==> src/rtl/byte_serial_tx_pkg.sv <==
// byte_serial_tx_pkg
// Shared definitions for the byte-serial transmitter slice.
//   - FSM state encoding for the frame sequencer
//   - idle level of the serial line
//   - counter width helper (never returns less than one bit)
package byte_serial_tx_pkg;

  localparam logic [1:0] ST_IDLE  = 2'd0;
  localparam logic [1:0] ST_START = 2'd1;
  localparam logic [1:0] ST_DATA  = 2'd2;
  localparam logic [1:0] ST_STOP  = 2'd3;

  localparam logic LINE_IDLE = 1'b1;

  // Width needed to count 0..n-1. A single-value counter still gets one bit
  // so that no zero-width vector is ever declared.
  function automatic int cntWidth(input int n);
    return (n <= 2) ? 1 : $clog2(n);
  endfunction

endpackage

==> src/rtl/byte_serial_tx_bit_timer.sv <==
// bit_timer
// Divides the clock into serial bit periods of CLKS_PER_BIT cycles.
// Ports:
//   clk   in  clock, posedge
//   reset in  asynchronous, active-low
//   run   in  1: count; 0: hold the count at zero
//   tick  out high in the last cycle of each bit period while running
module bit_timer
  import byte_serial_tx_pkg::*;
#(
  parameter int CLKS_PER_BIT = 4
) (
  input  logic clk,
  input  logic reset,
  input  logic run,
  output logic tick
);

  generate
    if (CLKS_PER_BIT == 1) begin : g_noCount
      // Every running cycle is a whole bit period, so no count is kept.
      assign tick = run;
    end else begin : g_count
      localparam int TW = cntWidth(CLKS_PER_BIT);
      localparam logic [TW-1:0] LAST = TW'(CLKS_PER_BIT - 1);

      logic [TW-1:0] count_q;
      logic [TW-1:0] count_d;

      // The count restarts at zero whenever the timer is stopped or a period
      // completes, so the first running cycle is always the start of a bit.
      always_comb begin
        count_d = count_q + 1'b1;
        if (!run || (count_q == LAST)) begin
          count_d = '0;
        end
      end

      always_ff @(posedge clk or negedge reset) begin
        if (!reset) begin
          count_q <= '0;
        end else begin
          count_q <= count_d;
        end
      end

      assign tick = run && (count_q == LAST);
    end
  endgenerate

endmodule

==> src/rtl/byte_serial_tx.sv <==
// byte_serial_tx
// Accepts one byte over a valid/ready handshake and shifts it out on a single
// serial line as start bit (0), DATA_W data bits, stop bit (1), each held for
// CLKS_PER_BIT clocks.
// Ports:
//   clk        in   clock, posedge
//   reset      in   asynchronous, active-low
//   din        in   byte to send, captured on accept
//   din_valid  in   din holds a byte to send
//   din_ready  out  high only while idle
//   txd        out  registered serial line, idle high
//   busy       out  a frame is in progress
//   done       out  one-cycle pulse in the last stop-bit cycle
module byte_serial_tx
  import byte_serial_tx_pkg::*;
#(
  parameter int DATA_W       = 8,
  parameter int CLKS_PER_BIT = 4,
  parameter int LSB_FIRST    = 1
) (
  input  logic              clk,
  input  logic              reset,
  input  logic [DATA_W-1:0] din,
  input  logic              din_valid,
  output logic              din_ready,
  output logic              txd,
  output logic              busy,
  output logic              done
);

  localparam int BW = cntWidth(DATA_W);
  localparam logic [BW-1:0] LAST_BIT = BW'(DATA_W - 1);

  logic [1:0]        state_q, state_d;
  logic [DATA_W-1:0] shift_q, shift_d;
  logic [BW-1:0]     bitCnt_q, bitCnt_d;
  logic              txd_q, txd_d;
  logic              tick;
  logic [DATA_W-1:0] shifted;

  bit_timer #(
    .CLKS_PER_BIT(CLKS_PER_BIT)
  ) u_bitTimer (
    .clk  (clk),
    .reset(reset),
    .run  (state_q != ST_IDLE),
    .tick (tick)
  );

  // The bit to be sent next always sits at the outgoing end of the shift reg.
  function automatic logic headBit(input logic [DATA_W-1:0] v);
    return (LSB_FIRST != 0) ? v[0] : v[DATA_W-1];
  endfunction

  assign shifted = (LSB_FIRST != 0) ? (shift_q >> 1) : (shift_q << 1);

  // Frame sequencer. txd_d is the line level for the coming cycle, so each
  // transition loads the level of the bit that begins there; this keeps txd
  // registered while staying aligned with the state.
  always_comb begin
    state_d  = state_q;
    shift_d  = shift_q;
    bitCnt_d = bitCnt_q;
    txd_d    = txd_q;
    case (state_q)
      ST_IDLE: begin
        txd_d = LINE_IDLE;
        if (din_valid) begin
          state_d  = ST_START;
          shift_d  = din;
          bitCnt_d = '0;
          txd_d    = 1'b0;
        end
      end
      ST_START: begin
        if (tick) begin
          state_d = ST_DATA;
          txd_d   = headBit(shift_q);
        end
      end
      ST_DATA: begin
        if (tick) begin
          shift_d = shifted;
          if (bitCnt_q == LAST_BIT) begin
            state_d  = ST_STOP;
            bitCnt_d = '0;
            txd_d    = LINE_IDLE;
          end else begin
            bitCnt_d = bitCnt_q + 1'b1;
            txd_d    = headBit(shifted);
          end
        end
      end
      ST_STOP: begin
        txd_d = LINE_IDLE;
        if (tick) begin
          state_d = ST_IDLE;
        end
      end
      default: begin
        state_d = ST_IDLE;
        txd_d   = LINE_IDLE;
      end
    endcase
  end

  // Reset aborts any frame immediately and forces the line back to idle.
  always_ff @(posedge clk or negedge reset) begin
    if (!reset) begin
      state_q  <= ST_IDLE;
      shift_q  <= '0;
      bitCnt_q <= '0;
      txd_q    <= LINE_IDLE;
    end else begin
      state_q  <= state_d;
      shift_q  <= shift_d;
      bitCnt_q <= bitCnt_d;
      txd_q    <= txd_d;
    end
  end

  assign din_ready = (state_q == ST_IDLE);
  assign busy      = (state_q != ST_IDLE);
  assign done      = (state_q == ST_STOP) && tick;
  assign txd       = txd_q;

endmodule
==> config.mk <==
export PLATFORM = ihp-sg13g2
export DESIGN_NAME = byte_serial_tx
export DESIGN_NICKNAME = d
export VERILOG_FILES = /design/src/rtl/byte_serial_tx_pkg.sv /design/src/rtl/byte_serial_tx_bit_timer.sv /design/src/rtl/byte_serial_tx.sv
export SDC_FILE = /design/constraint.sdc
export NUM_CORES = 1
export LEC_CHECK = 0
export ABC_AREA = 0
export BUFFER_PORTS_ARGS = -buffer_cell sg13g2_buf_1
export CAP_MARGIN = 20
export CORE_AREA = 18 18 81 84
export CTS_BUF_LIST = sg13g2_buf_16
export CTS_CLUSTER_SIZE = 8
export DETAILED_ROUTE_END_ITERATION = 8
export DIE_AREA = 0 0 99 102
export GPL_ROUTABILITY_DRIVEN = 0
export PLACE_DENSITY = 0.57
export SLEW_MARGIN = 20
export SYNTH_ARGS = -nofsm -noshare
export SYNTH_HDL_FRONTEND = slang
export SYNTH_SLANG_ARGS = --single-unit
==> constraint.sdc <==
create_clock -name clk -period 1.05 [get_ports clk]
set_clock_uncertainty 0.1 [all_clocks]
set_input_delay 0.1575 -clock clk [delete_from_list [all_inputs] [get_ports clk]]
set_output_delay 0.1575 -clock clk [all_outputs]
set_load 0.02 [all_outputs]
==> ihp-sg13g2_excerpts/config.mk <==
# Excerpt of ihp-sg13g2/config.mk
# A value set with ?= is a default, which the design's own settings replace.
export DONT_USE_CELLS += \
sg13g2_lgcp_1 \
sg13g2_sighold \
sg13g2_slgcp_1 \
sg13g2_dfrbp_2
export CORE_MARGIN ?= 17.5
export PLACE_DENSITY ?= 0.65
export MIN_ROUTING_LAYER    ?= Metal2
export MAX_ROUTING_LAYER    ?= Metal5
==> ihp-sg13g2_excerpts/tech.lef <==
# Excerpt of ihp-sg13g2/lef/sg13g2_tech.lef
LAYER Metal1
  TYPE ROUTING ;
  DIRECTION HORIZONTAL ;
  PITCH 0.42 ;
  WIDTH 0.16 ;
END Metal1
LAYER Metal2
  TYPE ROUTING ;
  DIRECTION VERTICAL ;
  PITCH 0.48 ;
  WIDTH 0.20 ;
END Metal2
LAYER Metal3
  TYPE ROUTING ;
  DIRECTION HORIZONTAL ;
  PITCH 0.42 ;
  WIDTH 0.20 ;
END Metal3
LAYER Metal4
  TYPE ROUTING ;
  DIRECTION VERTICAL ;
  PITCH 0.48 ;
  WIDTH 0.20 ;
END Metal4
LAYER Metal5
  TYPE ROUTING ;
  DIRECTION HORIZONTAL ;
  PITCH 0.42 ;
  WIDTH 0.20 ;
END Metal5
# Excerpt of ihp-sg13g2/lef/sg13g2_stdcell.lef
SITE CoreSite
  CLASS CORE ;
  SIZE 0.48 BY 3.78 ;
END CoreSite
==> ihp-sg13g2_excerpts/setRC.tcl <==
# Excerpt of ihp-sg13g2/setRC.tcl
# Resistance in kohm and capacitance in pF, per um of wire. Final timing uses extracted values instead.
set_layer_rc -layer Metal2 -resistance 2.53519E-03 -capacitance 1.69121E-04
set_layer_rc -layer Metal3 -resistance 1.54329E-03 -capacitance 1.82832E-04
set_layer_rc -layer Metal4 -resistance 6.31424E-04 -capacitance 1.66454E-04
set_layer_rc -layer Metal5 -resistance 6.84051E-04 -capacitance 8.57431E-05
set_wire_rc -signal -resistance 2.07259E-03 -capacitance 1.73072E-04
set_wire_rc -clock -resistance 2.48603E-03 -capacitance 1.44812E-04
==> ihp-sg13g2_excerpts/cells.lib <==
/* An excerpt, not the whole library; the values are those that the flow read. Cells: for some kinds
   of gate, the type with the most total area after synthesis. It also covers part of the worst
   setup path after layout. Delay tables are given for some arcs of that path, cut to the rows and
   columns near its slews and loads. Other cells, attributes and tables are omitted. */
/* ihp-sg13g2/lib/sg13g2_stdcell_typ_1p20V_25C.lib */
library (sg13g2_stdcell_typ_1p20V_25C) {
  delay_model : table_lookup;
  capacitive_load_unit (1,pf);
  leakage_power_unit : "1pW";
  time_unit : "1ns";
  voltage_unit : "1V";
  nom_temperature : 25;
  nom_voltage : 1.2;
  operating_conditions (sg13g2_stdcell_typ_1p20V_25C) {
    process : 1;
    temperature : 25;
    voltage : 1.2;
  }
  lu_table_template (TIMING_DELAY_7x7ds1) {
    variable_1 : input_net_transition;
    variable_2 : total_output_net_capacitance;
  }
  cell (sg13g2_and2_1) {
    area : 9.072;
    pin (X) {
      direction : "output";
      function : "(A*B)";
      timing () {
        related_pin : "B";
        timing_sense : positive_unate;
        timing_type : combinational;
        cell_rise (TIMING_DELAY_7x7ds1) {
          index_1 ("0.0186, 0.0966, 0.174");
          index_2 ("0.001, 0.0234, 0.039");
          values ( \
            "0.0708644, 0.139707, 0.183297", \
            "0.101782, 0.171414, 0.21506", \
            "0.12286, 0.19369, 0.237393" \
          );
        }
      }
    }
    pin (A) {
      direction : "input";
      capacitance : 0.00254256;
    }
    pin (B) {
      direction : "input";
      capacitance : 0.00253612;
    }
  }
  cell (sg13g2_and3_2) {
    area : 12.7008;
    pin (X) {
      direction : "output";
      function : "(A*B*C)";
      timing () {
        related_pin : "A";
        timing_sense : positive_unate;
        timing_type : combinational;
        cell_rise (TIMING_DELAY_7x7ds1) {
          index_1 ("0.0186, 0.0966, 0.174");
          index_2 ("0.001, 0.0468, 0.078");
          values ( \
            "0.112059, 0.200639, 0.246412", \
            "0.146686, 0.235933, 0.281374", \
            "0.174149, 0.264959, 0.310535" \
          );
        }
      }
    }
    pin (A) {
      direction : "input";
      capacitance : 0.00255446;
    }
    pin (B) {
      direction : "input";
      capacitance : 0.00252396;
    }
    pin (C) {
      direction : "input";
      capacitance : 0.00252784;
    }
  }
  cell (sg13g2_buf_1) {
    area : 7.2576;
    pin (X) {
      direction : "output";
      function : "A";
      timing () {
        related_pin : "A";
        timing_sense : positive_unate;
        timing_type : combinational;
        cell_rise (TIMING_DELAY_7x7ds1) {
          index_1 ("0.0186, 0.0966");
          index_2 ("0.001, 0.0234, 0.039");
          values ( \
            "0.0497009, 0.115315, 0.158891", \
            "0.0829743, 0.149228, 0.192875" \
          );
        }
      }
    }
    pin (A) {
      direction : "input";
      capacitance : 0.00226339;
    }
  }
  cell (sg13g2_buf_2) {
    area : 9.072;
    pin (X) {
      direction : "output";
      function : "A";
      timing () {
        related_pin : "A";
        timing_sense : positive_unate;
        timing_type : combinational;
        cell_rise (TIMING_DELAY_7x7ds1) {
          index_1 ("0.0186, 0.0966, 0.174");
          index_2 ("0.001, 0.0468");
          values ( \
            "0.0560683, 0.126202", \
            "0.0935084, 0.164723", \
            "0.117733, 0.190429" \
          );
        }
      }
    }
    pin (A) {
      direction : "input";
      capacitance : 0.00261926;
    }
  }
  cell (sg13g2_buf_8) {
    area : 23.5872;
    cell_leakage_power : 692.69;
    pin (X) {
      direction : "output";
      function : "A";
    }
    pin (A) {
      direction : "input";
      capacitance : 0.00856578;
    }
  }
  cell (sg13g2_dfrbpq_1) {
    area : 48.9888;
    cell_leakage_power : 510.516;
    pin (Q) {
      direction : "output";
      function : "IQ";
      timing () {
        related_pin : "CLK";
        timing_sense : non_unate;
        timing_type : rising_edge;
        cell_rise (TIMING_DELAY_7x7ds1) {
          index_1 ("0.0186, 0.0966, 0.174");
          index_2 ("0.001, 0.0234, 0.039");
          values ( \
            "0.156312, 0.221556, 0.264872", \
            "0.193883, 0.259702, 0.303134", \
            "0.219552, 0.28525, 0.328671" \
          );
        }
      }
    }
    pin (CLK) {
      direction : "input";
      capacitance : 0.00276968;
    }
    pin (D) {
      direction : "input";
      capacitance : 0.00141962;
    }
    pin (RESET_B) {
      direction : "input";
      capacitance : 0.00508666;
    }
    ff (IQ,IQN) {
      clear : "RESET_B'";
      clocked_on : "CLK";
      next_state : "D";
    }
  }
  cell (sg13g2_mux2_1) {
    area : 18.144;
    cell_leakage_power : 246.339;
    pin (X) {
      direction : "output";
      function : "(!S*A0)+(S*A1)";
    }
    pin (A0) {
      direction : "input";
      capacitance : 0.00278055;
    }
    pin (A1) {
      direction : "input";
      capacitance : 0.00288461;
    }
    pin (S) {
      direction : "input";
      capacitance : 0.00505031;
    }
  }
  cell (sg13g2_o21ai_1) {
    area : 9.072;
    cell_leakage_power : 126.64;
    pin (Y) {
      direction : "output";
      function : "!((A1+A2)*B1)";
    }
    pin (A1) {
      direction : "input";
      capacitance : 0.00337155;
    }
    pin (A2) {
      direction : "input";
      capacitance : 0.0033406;
    }
    pin (B1) {
      direction : "input";
      capacitance : 0.00320963;
    }
  }
}
### Cells and area after synthesis, for the excerpt's cell types

Instances and area
* dfrbpq_1: count 16, total area 783.8 µm²
* mux2_1: count 13, total area 235.9 µm²
* buf_8: count 3, total area 70.8 µm²
* o21ai_1: count 6, total area 54.4 µm²
* and2_1: count 3, total area 27.2 µm²
* types not in the excerpt (20): count 40, total area 406.3 µm²
* total: count 81, total area 1578.4 µm²

### Slew, load and delay along the final worst setup path

With extracted wires. A load is pins plus wire; the timer also models wire resistance, so a delay can differ from the table's value at that load.

* kind: register -> output
* launch clock arrival: 0.1304 ns

Arc by arc
* dfrbpq_1: pins CLK -> Q, edges rise -> rise, wire delay to the input 0.0000 ns, slew at the input 0.0192 ns, fanout 2, load capacitance 0.0071 pF, arc delay 0.1742 ns
* buf_1: pins A -> X, edges rise -> rise, wire delay to the input 0.0000 ns, slew at the input 0.0390 ns, fanout 3, load capacitance 0.0132 pF, arc delay 0.0940 ns
* and3_2: pins A -> X, edges rise -> rise, wire delay to the input 0.0001 ns, slew at the input 0.0619 ns, fanout 2, load capacitance 0.0076 pF, arc delay 0.1441 ns
* and2_1: pins B -> X, edges rise -> rise, wire delay to the input 0.0000 ns, slew at the input 0.0424 ns, fanout 1, load capacitance 0.0035 pF, arc delay 0.0880 ns
* buf_2: pins A -> X, edges rise -> rise, wire delay to the input 0.0000 ns, slew at the input 0.0296 ns, fanout 1, load capacitance 0.0220 pF, arc delay 0.0934 ns

* arrival time: 0.7245 ns
* required time: 0.7925 ns
* setup slack: 0.0680 ns

==> run metrics <==
outcome complete, no violations; synthesized area 1580 sq um; num ports 15; diode count 0; CTS tree done; Die Ht 102 um; worst r2r dst shift_q[3]$_DFFE_PN0P_; Yosys reg bits 16; vias in the first global route 682; grt total ovfl 0; Final nets 122; DRC marker count from the first detailed-route iteration 33; CTS Buf Count 5; Metal4 Use GR 0%; Worst-Margin Slew 0.234 ns; buffers from clock root to sink, at most 2; share of layout cells above drive strength 1 15.6%; # port buffers 14; grt Metal3 use 6.02%; Reg2Reg Setup Slack 0.07 ns; most common cell after layout, fill and taps aside buf_1; setup TNS 0 ns; initial antenna violation count 0; Seq/Total Area, Yosys 49.7%; Worst Path Required between 0.7 and 0.8 ns; Final setup viols 0; Well Taps 0; CTS Sinks 16; clock root cell buf_16; RR Startpoint u_bitTimer.g_count.count_q[0]$_DFF_PN0_; Startpoint Class flop; critical path endpoint category output port; worst path bufs/invs 2; hpwl dp around 1900 um; Metal2 Track Usage GR 9.97%; max-cap violation count 0; Crit Path Class flop to output port; Slew headroom 90.7%; non-filler instance count after layout about 110; maximum VDD drop 5.87 mV; core region area 4010 sq um; commonest non-fill, non-tap cells in the layout buf_1, dfrbpq_1, mux2_1, inv_1, o21ai_1; reg2reg path depth 5; worst path arrival time 0.72 ns; CP max-delay cell dfrbpq_1; Syn Area/Cell slightly below 20 sq um; Layout area overhead 22.1%; Clk Latency, worst-skew pair 0.13 ns; power per cell area 1580 nW/um^2; clock period minus worst slack 0.982 ns; Mapped Nets 92; Placed Instances about 100; Row Count 17; global-route layer with the greatest usage Metal2; routed vias/inst between 5 and 6; critical path depth 4; Final Hold Fails 0; die area 10,100 sq um; library cells used by synthesis 25; clock transition at the registers of the reported paths 0.02 ns; max-fanout violation count 0; Lkg Pwr about 140 nW; fill count 240; Initial Util ~40%; RSZ-0062 raised after global routing false; htree depth 2; fin crit share 93.5%; family with the most delay on the worst path simple AND/OR/NAND/NOR gates; average routed wire per standard cell 22.1 um; Initial DRT Pass Iterations 4; crit path cell chain buf_1 > and3_2 > and2_1 > buf_2; pin count of the biggest net entering global routing 9; total number of yosys warnings 1; DRC 0; Worst Setup SP u_bitTimer.g_count.count_q[1]$_DFF_PN0_; top_reg_cell synth dfrbpq_1; chip width between 90 and 100 um; gr usage total 3.90%; first-pass GRT wire length 4070 um; CP max FO 3; Worst path max stage delay 0.17 ns; DRT antenna net count 0; fmax 1020 MHz; hold path startpoint din[7]; final wirelength 2410 um; cells after synthesis 81; Final Slew Violations 0; via count 619; worst min path class input port to flop; CP endpoint done
[worst min-delay path, stage by stage]
cell and delay (ns):
buf_1 0.05, nand3_1 0.05, o21ai_1 0.05
[worst min path at each step]
stage                     slack [ns]                       to  depth (start not counted)
after floorplan                 0.15  bitCnt_q[0]$_DFFE_PN0P_                          0
after global placement          0.19          txd$_DFFE_PN1P_                          2
after detailed placement        0.19          txd$_DFFE_PN1P_                          2
after CTS                       0.11   shift_q[7]$_DFFE_PN0P_                          3
after global routing            0.14   shift_q[7]$_DFFE_PN0P_                          3
final                           0.11   shift_q[7]$_DFFE_PN0P_                          3
[synth_stat cells (2+ instances only)]
cell | instances | share of area (%)
buf_8 | 3 | 4.5
nand2b_1 | 2 | 1.1
inv_1 | 8 | 2.8
dfrbpq_1 | 16 | 50
mux2_1 | 13 | 15
and2_1 | 3 | 1.7
a22oi_1 | 3 | 2.1
nor2_1 | 6 | 2.8
a21oi_1 | 3 | 1.7
nand2_1 | 2 | 0.92
o21ai_1 | 6 | 3.4
nand3_1 | 3 | 1.7
[kinds of logic (layout without fill, tap and decap cells)]
family	count (synthesis)	after routing	synth area share, %
flip-flops	16	16	49.7
AND/OR/NAND/NOR	24	24	14.0
XOR/XNOR	2	2	1.84
buffers and inverters	12	40	10.1
AO/OA/AOI/OAI	13	13	8.15
multiplexers	14	14	16.2
[layer usage]
| layer | up-vias | wire [um] | part of all wire [%] |
|---|---|---|---|
| Metal1 | 345 | - | - |
| Metal3 | 6 | 1020 | 42 |
| Metal2 | 268 | 1370 | 57 |
| Metal4 | 0 | 15 | 0.62 |
| Metal5 | - | 0 | 0 |
[where the power goes]
group | switching (mW) | total (mW) | internal (mW)
registers | 0.130 | 1.37 | 1.24
logic | 0.346 | 0.782 | 0.436
clock network | 0.213 | 0.904 | 0.691
[state kept, by name, indices dropped and copies added (netlist names)]
| signal | cells |
|---|---|
| txd | 1 |
| state_q | 2 |
| shift_q | 8 |
| u_bitTimer.g_count.count_q | 2 |
| bitCnt_q | 3 |
[through the flow]
step           area [sq um]  hold WS (ns)  total power, mW  utilization, %  setup slack [ns]
3_3_place_gp           1680         0.185             2.12            42.0            0.0708
5_1_grt                1930         0.144             3.21            48.1            0.0128
2_1_floorplan          1580         0.155             2.03               -            0.0500
3_5_place_dp           1680         0.193             2.14            42.0            0.0525
6_report               1930         0.108             3.05            48.1            0.0680
4_1_cts                1910         0.110             3.06            47.7           0.00770
[final cells by class]
| type | count | area, sq um | share of cell area [%] |
|---|---|---|---|
| sequential | 16 | 787 | 40.9 |
| timing repair buffer | 27 | 230 | 12.0 |
| multi-input combinational | 53 | 639 | 33.1 |
| clock buffer | 5 | 227 | 11.8 |
| inverter | 8 | 43.5 | 2.26 |
[what timing repair did]
| action | 4_1_cts | 5_1_grt |
|---|---|---|
| hold buffers | 0 | 0 |
| pin swaps | 0 | 1 |
| setup buffers | 0 | 1 |
| endpoints found under the setup margin | 1 | 4 |
| gates resized for setup | 2 | 3 |
No activity file was read; power rests on OpenSTA's default activity.
